`src/rtl/crt_timing_controller.sv`:
```
// ---------------------------------------------------------------------------
// crt_timing_controller
//
// Raster sequencer for the Pong CRT/VGA display. Horizontal and vertical scan
// counters advance on a pixel tick. Each counter drives a four-region FSM
// (active, front porch, sync, back porch). HSync, VSync, VideoOn and
// FrameStart are decoded from it. Everything runs on Clock. PixelClock only
// qualifies the advance and is never used as a clock.
//
// Optional feature (compile-time macro): CRT_PIXEL_EDGE_EN
//   defined   : PixelClock is a divided clock level. One tick is produced per
//               rising edge, detected against a registered copy.
//   undefined : PixelClock is a one-Clock-wide enable. tick = PixelClock.
//
// Ports
//   Clock      in   system clock
//   Reset      in   synchronous, active-high reset
//   PixelClock in   pixel-rate signal, synchronous to Clock
//   ScanX      out  [10:0] horizontal position, 0..H_TOTAL-1
//   ScanY      out  [10:0] vertical position, 0..V_TOTAL-1
//   HSync      out  horizontal sync, SYNC_POL while in the sync region
//   VSync      out  vertical sync, SYNC_POL while in the sync region
//   VideoOn    out  high inside the visible window
//   FrameStart out  one-cycle pulse after the counters wrap to (0,0)
// ---------------------------------------------------------------------------
module crt_timing_controller #(
    parameter int H_ACTIVE = 640,
    parameter int H_FRONT  = 16,
    parameter int H_SYNC   = 96,
    parameter int H_BACK   = 48,
    parameter int V_ACTIVE = 480,
    parameter int V_FRONT  = 10,
    parameter int V_SYNC   = 2,
    parameter int V_BACK   = 33,
    parameter bit SYNC_POL = 1'b0
) (
    input  logic        Clock,
    input  logic        Reset,
    input  logic        PixelClock,
    output logic [10:0] ScanX,
    output logic [10:0] ScanY,
    output logic        HSync,
    output logic        VSync,
    output logic        VideoOn,
    output logic        FrameStart
);

    localparam int H_TOTAL = H_ACTIVE + H_FRONT + H_SYNC + H_BACK;
    localparam int V_TOTAL = V_ACTIVE + V_FRONT + V_SYNC + V_BACK;

    // Region start positions and the last position before each wrap
    localparam logic [10:0] H_FP_START = 11'(H_ACTIVE);
    localparam logic [10:0] H_SY_START = 11'(H_ACTIVE + H_FRONT);
    localparam logic [10:0] H_BP_START = 11'(H_ACTIVE + H_FRONT + H_SYNC);
    localparam logic [10:0] H_LAST     = 11'(H_TOTAL - 1);
    localparam logic [10:0] V_FP_START = 11'(V_ACTIVE);
    localparam logic [10:0] V_SY_START = 11'(V_ACTIVE + V_FRONT);
    localparam logic [10:0] V_BP_START = 11'(V_ACTIVE + V_FRONT + V_SYNC);
    localparam logic [10:0] V_LAST     = 11'(V_TOTAL - 1);

    localparam logic [1:0] H_ACT = 2'd0;
    localparam logic [1:0] H_FP  = 2'd1;
    localparam logic [1:0] H_SY  = 2'd2;
    localparam logic [1:0] H_BP  = 2'd3;
    localparam logic [1:0] V_ACT = 2'd0;
    localparam logic [1:0] V_FP  = 2'd1;
    localparam logic [1:0] V_SY  = 2'd2;
    localparam logic [1:0] V_BP  = 2'd3;

    logic        tick;
    logic        h_wrap;
    logic        v_wrap;
    logic [10:0] x_next;
    logic [10:0] y_next;
    logic [1:0]  h_state;
    logic [1:0]  h_state_next;
    logic [1:0]  v_state;
    logic [1:0]  v_state_next;

`ifdef CRT_PIXEL_EDGE_EN
    // pc_q also loads during Reset, so a PixelClock that is already high at
    // reset release is not seen as a rising edge.
    logic pc_q;

    always_ff @(posedge Clock) begin
        pc_q <= PixelClock;
    end

    assign tick = PixelClock & ~pc_q;
`else
    assign tick = PixelClock;
`endif

    assign h_wrap = tick && (ScanX == H_LAST);
    assign v_wrap = h_wrap && (ScanY == V_LAST);

    always_comb begin
        x_next = ScanX;
        y_next = ScanY;
        if (tick) begin
            x_next = h_wrap ? 11'd0 : ScanX + 11'd1;
        end
        if (h_wrap) begin
            y_next = v_wrap ? 11'd0 : ScanY + 11'd1;
        end
    end

    // A region changes on the step that moves the counter onto its start.
    // The FSMs step only when their counter steps, so they hold otherwise.
    always_comb begin
        h_state_next = h_state;
        if (tick) begin
            if (x_next == 11'd0)             h_state_next = H_ACT;
            else if (x_next == H_FP_START)   h_state_next = H_FP;
            else if (x_next == H_SY_START)   h_state_next = H_SY;
            else if (x_next == H_BP_START)   h_state_next = H_BP;
        end
    end

    always_comb begin
        v_state_next = v_state;
        if (h_wrap) begin
            if (y_next == 11'd0)             v_state_next = V_ACT;
            else if (y_next == V_FP_START)   v_state_next = V_FP;
            else if (y_next == V_SY_START)   v_state_next = V_SY;
            else if (y_next == V_BP_START)   v_state_next = V_BP;
        end
    end

    // The outputs are decoded from the next-state values. This keeps every
    // registered output aligned with the ScanX/ScanY it is registered with.
    always_ff @(posedge Clock) begin
        if (Reset) begin
            ScanX      <= 11'd0;
            ScanY      <= 11'd0;
            h_state    <= H_ACT;
            v_state    <= V_ACT;
            HSync      <= ~SYNC_POL;
            VSync      <= ~SYNC_POL;
            VideoOn    <= 1'b1;
            FrameStart <= 1'b0;
        end else begin
            ScanX      <= x_next;
            ScanY      <= y_next;
            h_state    <= h_state_next;
            v_state    <= v_state_next;
            HSync      <= (h_state_next == H_SY) ? SYNC_POL : ~SYNC_POL;
            VSync      <= (v_state_next == V_SY) ? SYNC_POL : ~SYNC_POL;
            VideoOn    <= (x_next < H_FP_START) && (y_next < V_FP_START);
            FrameStart <= v_wrap;
        end
    end

endmodule

```
`config.mk`:
```
export PLATFORM = asap7
export DESIGN_NAME = crt_timing_controller
export DESIGN_NICKNAME = d
export VERILOG_FILES = /design/src/rtl/crt_timing_controller.sv
export SDC_FILE = /design/constraint.sdc
export NUM_CORES = 1
export LEC_CHECK = 0
export ABC_AREA = 1
export ABC_CLOCK_PERIOD_IN_PS = 370
export BUFFER_PORTS_ARGS = -buffer_cell BUFx4_ASAP7_75t_R
export CAP_MARGIN = 20
export CORE_MARGIN = 2
export CORE_UTILIZATION = 60
export CORNER = BC
export CTS_CLUSTER_DIAMETER = 10
export DETAILED_ROUTE_END_ITERATION = 7
export PLACE_DENSITY = 0.82
export RECOVER_POWER = 100
export SETUP_SLACK_MARGIN = 20.0
export SYNTH_ARGS = -nofsm -noshare
export SYNTH_HDL_FRONTEND = slang
export SYNTH_SLANG_ARGS = --single-unit
```
`constraint.sdc`:
```
# times in ps, capacitances in fF
create_clock -name Clock -period 370 [get_ports Clock]
set_clock_uncertainty 15 [all_clocks]
set_input_delay 18.5 -clock Clock [delete_from_list [all_inputs] [get_ports Clock]]
set_output_delay 18.5 -clock Clock [all_outputs]
set_load 1 [all_outputs]
```
`asap7_excerpts/config.mk`:
```
# From asap7/config.mk (excerpt)
# The design's config.mk overrides what is set with ?=.
export DONT_USE_CELLS          = *x1p*_ASAP7* *xp*_ASAP7*
export DONT_USE_CELLS          += SDF* ICG*
export PLACE_DENSITY ?= 0.60
export MIN_ROUTING_LAYER       ?= M2
export MIN_CLK_ROUTING_LAYER   ?= M4
export MAX_ROUTING_LAYER       ?= M7
```
`asap7_excerpts/tech.lef`:
```
# From asap7/lef/asap7_tech_1x_201209.lef (excerpt)
LAYER M1
  TYPE ROUTING ;
  DIRECTION VERTICAL ;
  PITCH 0.036 ;
  WIDTH 0.018 ;
END M1
LAYER M2
  TYPE ROUTING ;
  DIRECTION HORIZONTAL ;
  WIDTH 0.018 ;
  PITCH 0.045 0.036 ;
END M2
LAYER M3
  TYPE ROUTING ;
  DIRECTION VERTICAL ;
  PITCH 0.036 ;
  WIDTH 0.018 ;
END M3
LAYER M4
  TYPE ROUTING ;
  DIRECTION HORIZONTAL ;
  PITCH 0.048 ;
  WIDTH 0.024 ;
END M4
LAYER M5
  TYPE ROUTING ;
  DIRECTION VERTICAL ;
  PITCH 0.048 ;
  WIDTH 0.024 ;
END M5
LAYER M6
  TYPE ROUTING ;
  DIRECTION HORIZONTAL ;
  PITCH 0.064 ;
  WIDTH 0.032 ;
END M6
LAYER M7
  TYPE ROUTING ;
  DIRECTION VERTICAL ;
  PITCH 0.064 ;
  WIDTH 0.032 ;
  TYPE ROUTING ;
  DIRECTION VERTICAL ;
END M7
# From asap7/lef/asap7sc7p5t_28_R_1x_220121a.lef (excerpt)
SITE asap7sc7p5t
  CLASS CORE ;
  SIZE 0.054 BY 0.270 ;
END asap7sc7p5t
```
`asap7_excerpts/setRC.tcl`:
```
# From asap7/setRC.tcl (excerpt)
# kohm/um and fF/um, for estimates until the routed wires are extracted.
set_layer_rc -layer M2 -resistance 4.62311E-02 -capacitance 1.84542E-01
set_layer_rc -layer M3 -resistance 3.63251E-02 -capacitance 1.53955E-01
set_layer_rc -layer M4 -resistance 2.03083E-02 -capacitance 1.89434E-01
set_layer_rc -layer M5 -resistance 1.93005E-02 -capacitance 1.71593E-01
set_layer_rc -layer M6 -resistance 1.18619E-02 -capacitance 1.76146E-01
set_layer_rc -layer M7 -resistance 1.25311E-02 -capacitance 1.47030E-01
set_wire_rc -signal -resistance 3.23151E-02 -capacitance 1.73323E-01
set_wire_rc -clock -resistance 5.13971E-02 -capacitance 1.44549E-01
```
`asap7_excerpts/cells.lib`:
```
/* Parts of the Liberty data used for synthesis and timing (excerpt, values as in the source).
   Cells: for some kinds of gate, the type with the most total area after synthesis of the first
   run. Some cells of the worst setup path after layout of the first run are included. Some of that
   path's arcs have their delay table, in full. Of an arc's conditions, only those that set its
   delay on the path are kept. All files have the units and conditions of the first. Everything else
   is left out. */
/* asap7/lib/NLDM/asap7sc7p5t_SIMPLE_RVT_FF_nldm_211120.lib.gz */
library (asap7sc7p5t_SIMPLE_RVT_FF_nldm_250407) {
  delay_model : table_lookup;
  capacitive_load_unit (1,ff);
  leakage_power_unit : "1pW";
  time_unit : "1ps";
  voltage_unit : "1V";
  nom_temperature : 0;
  nom_voltage : 0.77;
  operating_conditions (FF_0.77_0) {
    process : 1;
    temperature : 0;
    voltage : 0.77;
  }
  lu_table_template (delay_template_7x7) {
    variable_1 : input_net_transition;
    variable_2 : total_output_net_capacitance;
  }
  cell (NAND2x1_ASAP7_75t_R) {
    area : 0.08748;
    cell_leakage_power : 73.0228;
    leakage_power () {
      value : 73.0228;
    }
    pin (Y) {
      direction : output;
      function : "(!A) + (!B)";
      max_capacitance : 46.08;
    }
    pin (A) {
      direction : input;
      capacitance : 1.07898;
      rise_capacitance : 1.07898;
      fall_capacitance : 1.04531;
    }
    pin (B) {
      direction : input;
      capacitance : 1.08055;
      rise_capacitance : 1.07894;
      fall_capacitance : 1.08055;
    }
  }
  cell (NOR2x1_ASAP7_75t_R) {
    area : 0.08748;
    cell_leakage_power : 45.8729;
    leakage_power () {
      value : 45.8729;
    }
    pin (Y) {
      direction : output;
      function : "(!A * !B)";
      max_capacitance : 46.08;
      timing () {
        related_pin : "B";
        timing_sense : negative_unate;
        timing_type : combinational;
        cell_fall (delay_template_7x7) {
          index_1 ("5, 10, 20, 40, 80, 160, 320");
          index_2 ("0.72, 1.44, 2.88, 5.76, 11.52, 23.04, 46.08");
          values ( \
            "5.76459, 7.58798, 11.061, 17.8188, 31.1867, 57.8425, 111.108", \
            "7.09374, 9.07232, 12.5792, 19.3799, 32.7821, 59.4597, 112.744", \
            "8.81029, 11.4265, 15.6103, 22.5113, 35.9617, 62.696, 115.993", \
            "11.1162, 14.5169, 20.0074, 28.5541, 42.3803, 69.1332, 122.453", \
            "14.1667, 18.6409, 25.8586, 37.1815, 54.4579, 82.1005, 135.469", \
            "18.2503, 24.149, 33.5791, 48.4299, 71.3225, 106.142, 161.47", \
            "23.5388, 31.4111, 43.8414, 63.4648, 93.5587, 139.744, 209.659" \
          );
        }
      }
    }
    pin (A) {
      direction : input;
      capacitance : 1.08944;
      rise_capacitance : 1.05275;
      fall_capacitance : 1.08944;
    }
    pin (B) {
      direction : input;
      capacitance : 1.10419;
      rise_capacitance : 1.10419;
      fall_capacitance : 1.10223;
    }
  }
  cell (XOR2x2_ASAP7_75t_R) {
    area : 0.16038;
    pin (Y) {
      direction : output;
      function : "(A * !B) + (!A * B)";
      max_capacitance : 92.16;
      timing () {
        related_pin : "A";
        timing_sense : positive_unate;
        timing_type : combinational;
        when : "!B";
        cell_fall (delay_template_7x7) {
          index_1 ("5, 10, 20, 40, 80, 160, 320");
          index_2 ("1.44, 2.88, 5.76, 11.52, 23.04, 46.08, 92.16");
          values ( \
            "18.7489, 21.3266, 25.5636, 32.9249, 46.6309, 73.4954, 126.992", \
            "20.2846, 22.86, 27.0952, 34.4645, 48.1726, 75.0396, 128.57", \
            "23.4707, 26.0325, 30.2648, 37.6291, 51.3328, 78.2185, 131.709", \
            "28.8609, 31.5017, 35.8033, 43.1942, 56.9436, 83.8125, 137.337", \
            "36.4853, 39.239, 43.6695, 51.2201, 65.0607, 91.9903, 145.508", \
            "47.3014, 50.3441, 55.0196, 62.7482, 76.6215, 103.519, 157.153", \
            "63.3813, 66.7317, 71.8856, 79.9796, 93.9777, 120.892, 174.429" \
          );
        }
      }
    }
    pin (A) {
      direction : input;
      capacitance : 0.995826;
      rise_capacitance : 0.918719;
      fall_capacitance : 0.995826;
    }
    pin (B) {
      direction : input;
      capacitance : 1.08174;
      rise_capacitance : 1.08174;
      fall_capacitance : 1.0752;
    }
  }
}
/* asap7/lib/NLDM/asap7sc7p5t_SEQ_RVT_FF_nldm_220123.lib */
library (asap7sc7p5t_SEQ_RVT_FF_nldm_220123) {
  cell (DFFHQNx1_ASAP7_75t_R) {
    area : 0.2916;
    leakage_power () {
      value : 150.698;
    }
    pin (QN) {
      direction : output;
      function : "IQN";
      max_capacitance : 46.08;
    }
    pin (CLK) {
      direction : input;
      capacitance : 0.52201;
      rise_capacitance : 0.517449;
      fall_capacitance : 0.52201;
    }
    pin (D) {
      direction : input;
      capacitance : 0.62135;
      rise_capacitance : 0.62135;
      fall_capacitance : 0.619256;
    }
    ff (IQN,IQNN) {
      clocked_on : "CLK";
      next_state : "!D";
    }
  }
}
```
# ---- Word-level counts from Yosys, hierarchy flattened
# Index checks and enable logic that the tools add are counted.
dict set report totals {
  regBits 30
  output_inout_bits 26
}
dict set report classes {
  addsub 2
  order_cmp 2
  eq_ne 10
  muxes 16
  n_reduce_logical 5
}
# cell count
set ops {}
lappend ops {{$eq A11 B10 Y1 const B} 5}
lappend ops {{$mux W11} 4}
lappend ops {{$eq A11 B9 Y1 const B} 3}
lappend ops {{$add A11 B1 Y11 const B} 2}
lappend ops {{$logic_not A11 Y1} 2}
lappend ops {{$mux W2} 10}
lappend ops {{$lt A11 B10 Y1 const B} 1}
lappend ops {{$lt A11 B9 Y1 const B} 1}
lappend ops {{$eq A2 B2 Y1 const B} 2}
lappend ops {{$logic_and A1 B1 Y1} 3}
lappend ops {{$mux W1} 2}

# ---- Longest topological paths before layout
# Gate-level depths: netlist of the first run.
dict set report logic_depth {
  word_depth 13
  depth_mapped 16
  mapped_depth_nobuf 15
}

# ---- Least setup slack after synthesis of the first run
# OpenSTA, ideal clock, no wires.
dict set report synth_timing {
  path_kind {register -> register}
  startpoint {register ScanY[0]}
  endpoint {register VSync}
  setup_ps 15.3
  arrival_time_ps 252.2
  t_required_ps 339.7
  slack_ps 87.5
  path_stages_with_launch 14
  n_path_buf 0
  period_less_slack_ps 282.5
  path_cell_list {DFFHQNx1 -> NOR2x2 -> NAND2x2 -> NOR2x2 -> NAND3x1 -> NOR2x1 -> XOR2x2 -> INVx1 -> NOR3x2 -> NAND2x1 -> INVx1 -> OAI21x1 -> AOI21x1 -> NAND2x2}
}
dict set report synth_via {
  elab_chain_cells 12
}
# item line
set synth_rtl {}
lappend synth_rtl {{from (decl)} 41} ;# output logic [10:0] ScanY,
lappend synth_rtl {{from (signal assigned)} 144} ;# ScanY <= y_next;
lappend synth_rtl {{parallel branches: the longest is 3 deep, another holds $add A11 B1 Y11} n/a}
lappend synth_rtl {{$mux W11 *} 103} ;# if (h_wrap) begin
lappend synth_rtl {{$eq A11 B9 Y1} 126} ;# else if (y_next == V_BP_START) v_state_next = V_BP;
lappend synth_rtl {{$mux W2} 126}
lappend synth_rtl {{$mux W2} 125} ;# else if (y_next == V_SY_START) v_state_next = V_SY;
lappend synth_rtl {{$mux W2} 124} ;# else if (y_next == V_FP_START) v_state_next = V_FP;
lappend synth_rtl {{$mux W2 *} 123} ;# if (y_next == 11'd0) v_state_next = V_ACT;
lappend synth_rtl {{$mux W2 *} 122} ;# if (h_wrap) begin
lappend synth_rtl {{$eq A2 B2 Y1 *} 148} ;# VSync <= (v_state_next == V_SY) ? SYNC_POL : ~SYNC_POL;
lappend synth_rtl {{$mux W1 *} 148}
lappend synth_rtl {{to (signal assigned)} 139} ;# VSync <= ~SYNC_POL;
lappend synth_rtl {{to (signal assigned)} 148}
lappend synth_rtl {{to (decl)} 43} ;# output logic VSync,
# Mark *: on every way between the ends.
# A chain may end at the register's enable or synchronous reset.

# ---- Worst setup path in the final report of the first run
dict set report layout_timing {
  startpoint {register ScanX[1]}
  endpoint {register VSync}
}
dict set report layout_via {
  elab_chain_cells 13
}
# item line
set layout_rtl {}
lappend layout_rtl {{from (decl)} 40} ;# output logic [10:0] ScanX,
lappend layout_rtl {{from (signal assigned)} 143} ;# ScanX <= x_next;
lappend layout_rtl {{$eq A11 B10 Y1 *} 94} ;# assign h_wrap = tick && (ScanX == H_LAST);
lappend layout_rtl {{$logic_and A1 B1 Y1 *} 94}
lappend layout_rtl {{$logic_and A1 B1 Y1} 95} ;# assign v_wrap = h_wrap && (ScanY == V_LAST);
lappend layout_rtl {{$mux W11} 104} ;# y_next = v_wrap ? 11'd0 : ScanY + 11'd1;
lappend layout_rtl {{$mux W11} 103}
lappend layout_rtl {{$eq A11 B9 Y1} 126}
lappend layout_rtl {{$mux W2} 126}
lappend layout_rtl {{$mux W2} 125}
lappend layout_rtl {{$mux W2} 124}
lappend layout_rtl {{$mux W2} 123}
lappend layout_rtl {{$mux W2 *} 122}
lappend layout_rtl {{$eq A2 B2 Y1 *} 148}
lappend layout_rtl {{$mux W1 *} 148}
# Every way passes the cells marked *; elsewhere a longest branch is shown, timed or not.

# ---- Cells and area after synthesis of the first run, for the excerpt's cell types
# lib_cell count total_area_um2
set synth_cells_by_type {}
lappend synth_cells_by_type {DFFHQNx1 30 8.748}
lappend synth_cells_by_type {NOR2x1 51 4.461}
lappend synth_cells_by_type {NAND2x1 47 4.112}
lappend synth_cells_by_type {XOR2x2 12 1.925}
lappend synth_cells_by_type {{types not in the excerpt (27)} 181 18.546}
lappend synth_cells_by_type {total 321 37.791}

# ---- Worst setup path after layout of the first run, arc by arc
# Loads are pin plus wire capacitance. Wire resistance can move a delay away from a plain table lookup.
dict set report layout_path_start {
  path_kind {register -> register}
  launch_clk_at_ps 37.4
}
# lib_cell arc edge_in_out wire_delay_in_ps input_slew_ps load_cap_fF cell_delay_ps
set layout_arcs {}
lappend layout_arcs {DFFHQNx1 {CLK to QN} {rise to rise} 0.0 22.0 2.96 47.2}
lappend layout_arcs {NOR2x1 {A to Y} {rise to fall} 0.2 26.6 7.35 28.8}
lappend layout_arcs {NAND2x1 {A to Y} {fall to rise} 1.2 44.9 5.26 33.2}
lappend layout_arcs {NOR2x1 {A to Y} {rise to fall} 0.3 43.1 1.47 17.3}
lappend layout_arcs {NAND3x1 {A to Y} {fall to rise} 0.1 18.9 4.63 22.5}
lappend layout_arcs {NOR2x1 {B to Y} {rise to fall} 0.3 39.1 1.14 12.9}
lappend layout_arcs {XOR2x2 {A to Y} {fall to fall} 0.1 14.8 2.69 24.0}
lappend layout_arcs {INVx1 {A to Y} {fall to rise} 0.1 11.9 4.03 16.1}
lappend layout_arcs {NOR3x2 {C to Y} {rise to fall} 0.3 27.2 5.19 20.8}
lappend layout_arcs {NAND2x1 {A to Y} {fall to rise} 0.6 25.0 2.18 18.1}
lappend layout_arcs {INVx1 {A to Y} {rise to fall} 0.2 21.4 1.14 9.1}
lappend layout_arcs {OAI21x1 {A2 to Y} {fall to rise} 0.1 10.9 1.17 10.2}
lappend layout_arcs {AOI21x1 {A2 to Y} {rise to fall} 0.1 14.1 3.28 12.9}
lappend layout_arcs {NAND2x2 {A to Y} {fall to rise} 0.3 20.1 0.73 11.0}
dict set report layout_path_end {
  arrival_time_ps 325.6
  t_required_ps 383.9
  slack_ps 58.3
}

==> results.yml, run 1 <==
final_layout:
  layoutNonFillerInstCount: 403
  final_layout_fill_cell_count: 363
  final_layout_size_suffix_gt1_share_pct: 25.07
  final_common_cell: "NOR2x1"
  nNetsFinal: 349
  layout-area-overhead-vs-synth_pct: 9.955
  seq_area_sq_um: 8.748
  multi_input_comb_area_sq_um: 24.71
  final_cell_mix: "NOR2x1 (58), INVx1 (55), NAND2x1 (48)"
  antenna-diode-count: 0
grt:
  grt_overflow: 0
  maximum_number_of_pins_on_one_net_before_global_route_repair: 18
  groute.usage.overall_pct: 5.860
  grt_pass1_wl_mm: 1.070
  first_global_vias: 2319
power_and_ir_drop:
  power.share.clock_pct: 38.5
  power.ir.vdd_worst_uv: 1685
  power.internal_uw: 176.2
  p_switching_uw: 55.81
  cellLeakagePower_uw: 0.02610
  comb_power_share_pct: 8.2
  share_seq_of_total_power_pct: 53.3
  ratio_of_total_power_to_cell_area_nw_per_um2: 5584
  switching_share_pct: 24.05
synthesis:
  synth_warnings: 1
  synth_nets: 324
  synth_seq_cells: 30
  synth_top_area_cell: "DFFHQNx1"
  post_synth_instance_area_sq_um: 37.79
  syn_inst: 321
  synth-seq-area-share_pct: 23.15
  synth.area.top_cells: "DFFHQNx1 (23%), NOR2x1 (12%), NAND2x1 (11%), NAND3x1 (6.4%), NOR3x1 (5.9%)"
  syn_area_per_cell_sq_um: 0.1177
  yosys.cell_types.count: 31
  synthDominantCellAreaShare_pct: 23.15
worst_setup_path:
  critPathBufInv: 2
  arrival_ps: 326
  crit_chain: "NOR2x1 -> NAND2x1 -> NOR2x1 -> NAND3x1 -> NOR2x1 -> XOR2x2 -> INVx1 -> NOR3x2 -> NAND2x1 -> INVx1 -> OAI21x1 -> AOI21x1 -> NAND2x2"
  worst_setup_path_end_kind: "flip-flop"
  critPathMostFrequentCell: "NOR2x1"
  worstSetupPathType: "flip-flop to flip-flop"
  cp_slowest_stage_delay_ps: 47
  timing.critical_path.from_type: "flip-flop"
  crit_path_top_delay_cell: "DFFHQNx1"
  crit_path_required_time_ps: 384
  worst_path_dominant_cell_family: "simple AND/OR/NAND/NOR gates"
  maximum_fanout_count_along_the_critical_path: 5
clocking:
  cts.clk_slew.worst_paths_ps: 22
  root_buffer: "BUFx2"
  clkLatencyLatePin_ps: 37
  htree_num_levels: 2
  cts.repair.resized: 0
  cts.sinks: 30
  tritoncts: "built"
  numCtsBuffers: 5
  clock_path_buffers: 2
sta:
  final.setup.tns_ps: 0
  post-route-min-period_ps: 311.7
  fin_ws_ps: 58.30
  final_min_period_over_clock_period_pct: 84.24
  timing.max_slew.rel_slack_pct: 77.66
  worst_pin_slew_ps: 71.50
  setup_viol_count_final: 0
  final-max-slew-violation-count: 0
  grt_setup_unrepaired: "false"
  fmaxAchievable_mhz: 3208
  count_of_endpoints_failing_hold_in_the_final_timing_report: 0
route:
  detail_route.iter0.violations: 25
  num_vias: 2449
  dr_vias_cell: 6.077
  drt.antenna.violating_nets: 0
  route.detailed.drc: 0
  wl_per_cell_um: 1.596
  wirelength_um: 643
  drt_pre_antenna_iters: 2
die:
  dieArea_sq_um: 142.5
  die_width_um: 11.94
  die_height_um: 11.94
  initial_utilization_pct: 63.40
  core_sq_um: 59.60
  placementRows: 28
  io_pins: 29
place:
  place.detailed.hpwl_um: 544.2
  place.gp.congestion: 0.5912
  numPortBuffers: 28
  dp_slack_ps: 73.10
  post-place-cells: 394
hold_path:
  timing.hold.worst.class: "input pin to flip-flop"
run_status:
  outcome: "complete, no violations"
flow_run:
  max_cap_viol_count: 0
[registers in the layout, indices dropped and copies added, names as in the netlist]
name / cells
v_state: 2
HSync: 1
ScanY: 11
VideoOn: 1
VSync: 1
ScanX: 11
h_state: 2
FrameStart: 1
[metal layers]
metal / vias up / track usage, % / wire [um]
M1: 1026 / - / -
M2: 1269 / 13.60 / 258
M3: 132 / 11.56 / 299
M4: 22 / 1.800 / 68
M5: 0 / 1.409 / 17
M6: 0 / 0 / 0
M7: - / 0 / 0
[power groups by stage]
stage / logic (uW) / registers (uW) / clock network, uW
global route: 20.0 / 124 / 94.9
detailed placement: 19.0 / 129 / 0
CTS: 19.3 / 124 / 90.6
global placement: 18.9 / 129 / 0
finish: 18.9 / 124 / 89.4
floorplan: 16.6 / 129 / 0
[cells in the mapped netlist]
cell	instances
AND2x2	17
OAI21x1	13
AND3x1	4
AOI21x1	16
OA21x2	2
AO221x1	1
INVx8	1
AND4x2	2
NAND3x2	2
BUFx2	5
BUFx6f	2
AOI22x1	1
INVx3	1
XOR2x2	12
AOI211x1	1
NOR3x1	14
INVx2	6
BUFx3	2
AO21x1	1
NAND2x1	47
BUFx4f	2
OR5x1	1
NOR2x1	51
NAND3x1	15
NAND2x2	7
NOR2x2	10
DFFHQNx1	30
AND2x4	1
NOR3x2	1
AND4x1	2
INVx1	51
[final timing paths]
kind / from / endpoint / slack [ps] / cells after the start
min reg2reg: h_state[0]$_SDFF_PP0_ / HSync$_SDFF_PP1_ / 36 / 3
min: PixelClock / HSync$_SDFF_PP1_ / 3 / 4
max reg2reg: ScanX[1]$_SDFF_PP0_ / VSync$_SDFF_PP1_ / 58 / 13
max: ScanX[1]$_SDFF_PP0_ / VSync$_SDFF_PP1_ / 58 / 13
[kinds of logic (layout without fill, tap and decap cells)]
kind of cell           count (synthesis)  after routing  share of synthesized area (%)
XOR/XNOR                              12             12                          5.093
buffers and inverters                 70             96                          10.22
AND/OR/NAND/NOR                      174            174                          50.58
flip-flops                            30             30                          23.15
AO/OA/AOI/OAI                         35             35                          10.96
[what timing repair did]
action                                 CTS  global route
endpoints found under the hold margin   16             0
hold buffers                             1             0
setup buffers                            0             0
[metrics by stage]
stage	area, sq um	total power (uW)	hold WS [ps]	utilization, %
after floorplan	37.79	145.5	16.36	-
after CTS	42.08	233.9	1.392	70.60
final	41.55	232.0	2.785	69.72
after global routing	41.55	238.6	1.394	69.72
after global placement	41.22	147.9	34.05	69.15
after detailed placement	41.22	148.0	34.34	69.15
[layout make-up]
cell class              count  area share (%)
inverters                  59           6.596
multi-input cells         221           59.47
well taps                  56           3.930
flip-flops and latches     30           21.05
repair buffers             29           7.053
clock buffers               8           1.895
[worst min-delay path: cells and delay by family]
kind,cells,cell delay (ps)
buf+inv,2,29
compound gates,1,11
simple gates,1,6
No activity file was read; power rests on OpenSTA's default activity.
==> run 2: changes to the inputs <==
--- a/config.mk
+++ b/config.mk
@@ -6,7 +6,7 @@
 export NUM_CORES = 1
 export LEC_CHECK = 0
 export ABC_AREA = 1
-export ABC_CLOCK_PERIOD_IN_PS = 370
+export ABC_CLOCK_PERIOD_IN_PS = 320
 export BUFFER_PORTS_ARGS = -buffer_cell BUFx4_ASAP7_75t_R
 export CAP_MARGIN = 20
 export CORE_MARGIN = 2
==> constraint.sdc (replaced) <==
# times in ps, capacitances in fF
create_clock -name Clock -period 320 [get_ports Clock]
set_clock_uncertainty 15 [all_clocks]
set_input_delay 16 -clock Clock [delete_from_list [all_inputs] [get_ports Clock]]
set_output_delay 16 -clock Clock [all_outputs]
set_load 1 [all_outputs]
==> run 2 against run 1 <==
Compared with the run above:
- non-clock buffer count rose by 7
- design area rose by 1.9%
- first-iteration DRC count rose by 60%
- sequential share of layout area fell by 0.39 points
- utilization rose by 1.3 points
- cell count rose by 1.7%
- worst hold slack got worse by 2.3 ps
- critical endpoint unchanged
- largest cell class unchanged
- highest routed layer unchanged
==> results.yml, run 2 (synthesis gave the netlist of run 1 again) <==
worst_setup_path:
  startpoint: "ScanX[2]$_SDFF_PP0_"
  timing_endpoint_of_the_critical_path: "VSync$_SDFF_PP1_"
  crit_cells: 13
  arrival_ps: 313
  cp_slowest_stage_delay_ps: 51
  maximum_fanout_count_along_the_critical_path: 5
  worst_r2r_endpoint: "VSync$_SDFF_PP1_"
  regToRegSetupSlack_ps: 21
  worst_path_dominant_cell_family: "simple AND/OR/NAND/NOR gates"
  worst_setup_path_end_kind: "flip-flop"
  critPathBufInv: 2
  crit_path_top_delay_cell: "DFFHQNx1"
  timing.rr.start: "ScanX[2]$_SDFF_PP0_"
  crit_path_required_time_ps: 335
  timing.reg2reg.worst_path_depth: 13
  crit_chain: "NOR2x2 -> NAND2x1 -> NOR2x1 -> NAND3x1 -> NOR2x1 -> XOR2x2 -> INVx1 -> NOR3x2 -> NAND2x1 -> INVx1 -> OAI21x1 -> AOI21x1 -> NAND2x2"
  worstSetupPathType: "flip-flop to flip-flop"
  timing.critical_path.from_type: "flip-flop"
place:
  numPortBuffers: 28
  dp_slack_ps: 24.40
  place.gp.congestion: 0.5768
  place.detailed.hpwl_um: 550.3
route:
  wirelength_um: 664
  wl_m3_um: 323
  m2Wirelength_um: 268
  drt_pre_antenna_iters: 6
  detailroute.wirelength.m4_um: 57
  num_vias: 2518
  route.detailed.drc: 0
  wl_per_cell_um: 1.620
  drt.antenna.violating_nets: 0
  dr_vias_cell: 6.141
  detail_route.iter0.violations: 40
final_layout:
  final_cell_mix: "INVx1 (53), NOR2x1 (53), NAND2x1 (49)"
  antenna-diode-count: 0
  final_layout_size_suffix_gt1_share_pct: 28.25
  largest_registers: "ScanX (11), ScanY (11)"
  final_layout_fill_cell_count: 324
  layout-area-overhead-vs-synth_pct: 12.04
  nNetsFinal: 356
sta:
  final.setup.tns_ps: 0
  fmaxAchievable_mhz: 3350
  final-max-slew-violation-count: 0
  post-route-min-period_ps: 298.5
  grt_setup_unrepaired: "false"
  worst_pin_slew_ps: 72.17
  timing.max_slew.rel_slack_pct: 77.45
  setup_viol_count_final: 0
  final_min_period_over_clock_period_pct: 93.28
  fin_ws_ps: 21.49
  count_of_endpoints_failing_hold_in_the_final_timing_report: 0
die:
  placementRows: 28
  io_pins: 29
  die_height_um: 11.94
  core_sq_um: 59.60
  initial_utilization_pct: 63.40
  dieArea_sq_um: 142.5
  die_width_um: 11.94
grt:
  grt_pass1_wl_mm: 1.094
  grt_overflow: 0
  groute.usage.overall_pct: 5.961
  maximum_number_of_pins_on_one_net_before_global_route_repair: 18
  first_global_vias: 2342
clocking:
  tritoncts: "built"
  numCtsBuffers: 5
  cts.clk_slew.worst_paths_ps: 23
  clock_path_buffers: 2
  clkLatencyLatePin_ps: 37
  root_buffer: "BUFx2"
  htree_num_levels: 2
  cts.sinks: 30
run_status:
  outcome: "complete, no violations"
flow_run:
  max_cap_viol_count: 0
power_and_ir_drop:
  power.ir.vdd_worst_uv: 1606
  ratio_of_total_power_to_cell_area_nw_per_um2: 6395
  cellLeakagePower_uw: 0.02687
hold_path:
  timing.hold.worst.class: "input pin to flip-flop"
run 2: worst min-delay path by stage:
stage,startpoint,to,slack [ps],cells past startpoint
2_1_floorplan,Reset,ScanX[9]$_SDFF_PP0_,14,2
3_3_place_gp,Reset,h_state[0]$_SDFF_PP0_,32,2
3_5_place_dp,Reset,h_state[0]$_SDFF_PP0_,32,2
4_1_cts,Reset,h_state[0]$_SDFF_PP0_,0.8,3
5_1_grt,Reset,h_state[0]$_SDFF_PP0_,1,3
6_report,Reset,h_state[0]$_SDFF_PP0_,0.5,3
run 2: final cells by class:
cell class | count | area, sq um | area share (%)
inverters | 59 | 2.770 | 6.543
repair buffers | 36 | 3.455 | 8.161
clock buffers | 8 | 0.7873 | 1.860
well taps | 56 | 1.633 | 3.857
multi-input cells | 221 | 24.95 | 58.92
flip-flops and latches | 30 | 8.748 | 20.66
run 2: repair_timing:
action                                 in CTS  in global routing
setup buffers                               0                  2
setup endpoints to repair                   0                  2
endpoints found under the hold margin      18                  0
hold buffers                                2                  0
gates resized for setup                     0                  3
run 2: metrics by stage:
step | area, sq um | total power, uW | util (%) | hold slack (ps) | std cells
CTS | 42.50 | 271.3 | 71.31 | 0.8115 | 408
finish | 42.34 | 270.8 | 71.04 | 0.4823 | 410
floorplan | 37.79 | 168.3 | - | 13.86 | 321
detailed placement | 41.57 | 171.4 | 69.74 | 32.19 | 398
global route | 42.34 | 277.0 | 71.04 | 1.064 | 410
global placement | 41.57 | 171.2 | 69.74 | 32.00 | 398
run 2: where the power goes:
group	switching, uW	internal (uW)
combinational	13.6	9.41
clock	51.2	53.4
sequential	1.51	142
total	66.3	204
run 2: tightest hold or removal path, cell delays in order:
cell and delay (ps):
BUFx2 10, BUFx4 27, NOR2x1 12
run 2: per-layer routing:
metal | up-vias | share of wire (%) | track usage (%)
M1 | 1039 | - | -
M2 | 1344 | 40 | 13.67
M3 | 109 | 49 | 11.95
M4 | 26 | 8.6 | 2.000
M5 | 0 | 2.1 | 1.203
M6 | 0 | 0 | 0
M7 | - | 0 | 0
==> run 3: changes to the inputs <==
--- a/config.mk
+++ b/config.mk
@@ -7,14 +7,15 @@
 export LEC_CHECK = 0
 export ABC_AREA = 1
 export ABC_CLOCK_PERIOD_IN_PS = 320
-export BUFFER_PORTS_ARGS = -buffer_cell BUFx4_ASAP7_75t_R
 export CAP_MARGIN = 20
+export CORE_ASPECT_RATIO = 0.8
 export CORE_MARGIN = 2
 export CORE_UTILIZATION = 60
 export CORNER = BC
 export CTS_CLUSTER_DIAMETER = 10
 export DETAILED_ROUTE_END_ITERATION = 7
-export PLACE_DENSITY = 0.82
+export DONT_BUFFER_PORTS = 1
+export PLACE_DENSITY = 0.78
 export RECOVER_POWER = 100
 export SETUP_SLACK_MARGIN = 20.0
 export SYNTH_ARGS = -nofsm -noshare
==> run 3 against run 2 <==
Compared with the run above:
- fmax is 0.11% higher
- critical path depth unchanged
- global-route usage is essentially flat
- non-clock buffer count decreased by 23
- routed wire length grew 2.7%
- clock-buffer cell count down 2
- cell count fell by 7.6%
- design area shrank 6.9%
- via count decreased by 4.6%
- first-iteration DRC count increased by 35%
- sequential power about the same
- largest cell class unchanged
- largest power group unchanged
==> results.yml, run 3 (synthesis gave the netlist of run 1 again) <==
route:
  drt.antenna.violating_nets: 0
  detailroute.wirelength.m4_um: 79
  topRoutingLayerUsed: "M5"
  drt_pre_antenna_iters: 3
  m2Wirelength_um: 288
  wl_m3_um: 301
  wl_per_cell_um: 1.799
  num_vias: 2403
  dr_vias_cell: 6.340
  detail_route.iter0.violations: 54
  wirelength_um: 682
  route.detailed.drc: 0
die:
  die_width_um: 12.87
  initial_utilization_pct: 63.61
  dieArea_sq_um: 142.9
  placementRows: 25
  die_height_um: 11.10
  io_pins: 29
  core_sq_um: 59.41
sta:
  grt_setup_unrepaired: "false"
  final_min_period_over_clock_period_pct: 93.18
  final-max-slew-violation-count: 0
  count_of_endpoints_failing_hold_in_the_final_timing_report: 0
  worst_pin_slew_ps: 81.06
  final.setup.tns_ps: 0
  post-route-min-period_ps: 298.2
  setup_viol_count_final: 0
  fmaxAchievable_mhz: 3354
  timing.max_slew.rel_slack_pct: 74.67
final_layout:
  layoutNonFillerInstCount: 379
  final_layout_size_suffix_gt1_share_pct: 22.19
  final_cell_mix: "INVx1 (55), NOR2x1 (53), NAND2x1 (49)"
  largest_registers: "ScanX (11), ScanY (11)"
  nNetsFinal: 333
  final_common_cell: "INVx1"
  layout-area-overhead-vs-synth_pct: 4.283
  antenna-diode-count: 0
flow_run:
  max_cap_viol_count: 0
power_and_ir_drop:
  cellLeakagePower_uw: 0.02379
  ratio_of_total_power_to_cell_area_nw_per_um2: 6097
  power.ir.vdd_worst_uv: 1737
worst_setup_path:
  timing.rr.start: "ScanX[8]$_SDFF_PP0_"
  timing.critical_path.from_type: "flip-flop"
  worst_setup_path_end_kind: "flip-flop"
  arrival_ps: 310
  worstSetupPathType: "flip-flop to flip-flop"
  startpoint: "ScanX[8]$_SDFF_PP0_"
  regToRegSetupSlack_ps: 22
  crit_path_required_time_ps: 331
  maximum_fanout_count_along_the_critical_path: 5
place:
  post-place-cells: 364
  numPortBuffers: 0
  place.gp.congestion: 0.5846
  place.detailed.hpwl_um: 567.2
run_status:
  outcome: "complete, no violations"
clocking:
  cts.clk_slew.worst_paths_ps: 21
  htree_num_levels: 2
  tritoncts: "built"
  cts.sinks: 30
  root_buffer: "BUFx2"
  numCtsBuffers: 5
  clock_path_buffers: 2
  clkLatencyLatePin_ps: 36
hold_path:
  timing.hold.worst.class: "input pin to flip-flop"
  hold_path.startpoint: "PixelClock"
grt:
  maximum_number_of_pins_on_one_net_before_global_route_repair: 18
  groute.usage.overall_pct: 5.964
  grt_pass1_wl_mm: 1.093
  grt_overflow: 0
  first_global_vias: 2247
## run 3: where the power goes
part           internal, uW  switching, uW  leakage (uW)
clock network          28.6           47.2      0.000304
registers               142           1.51       0.00482
logic                  8.04           13.1        0.0187
## run 3: area by class of cell
| cell class | instances | area, sq um |
|---|---|---|
| fill | 347 | 20.00 |
| multi-input combinational | 221 | 24.95 |
| clock buffer | 6 | 0.4811 |
| tap | 50 | 1.458 |
| inverter | 59 | 2.741 |
| sequential | 30 | 8.748 |
| timing repair buffer | 13 | 1.035 |
## run 3: final timing paths
kind | endpoint | cells past startpoint
worst max-delay path | v_state[0]$_SDFF_PP0_ | 13
worst min-delay path | h_state[1]$_SDFF_PP0_ | 4
worst max register to register | v_state[0]$_SDFF_PP0_ | 13
worst min register to register | VSync$_SDFF_PP1_ | 3
## run 3: layer usage
layer | GRT usage [%] | up-vias
M7 | 0 | -
M6 | 0 | 0
M5 | 1.118 | 0
M4 | 2.959 | 21
M3 | 10.55 | 107
M2 | 14.42 | 1284
M1 | - | 991
## run 3: critical path, cell delays in order (launching register included)
cell and delay, ps:
DFFHQNx1 62, NOR2x2 21, NAND2x1 18, NOR2x1 11, NAND3x1 21, NOR2x1 12
XOR2x2 24, INVx1 17, NOR3x2 22, NAND2x1 19, INVx1 9, OAI21x1 10
AOI21x1 13, NOR2x1 9
## run 3: through the flow
step / hold WS (ps) / area [sq um] / worst slack (ps) / power [uW] / util [%]
floorplan: 13.86 / 37.79 / 37.45 / 168.3 / -
global placement: 0.1354 / 38.53 / 22.77 / 165.2 / 64.86
detailed placement: 0.08060 / 38.53 / 17.36 / 165.4 / 64.86
CTS: 0.05002 / 39.47 / 20.96 / 241.6 / 66.43
global route: 0.6344 / 39.41 / 10.78 / 247.0 / 66.33
finish: 1.347 / 39.41 / 21.83 / 240.3 / 66.33
## run 3: repair_timing
item,in CTS,in global routing
gates resized for setup,1,7
gates cloned,0,0
endpoints found under the hold margin,28,0
hold buffers,6,0
setup endpoints to repair,1,2
setup buffers,0,3
pin swaps,0,2
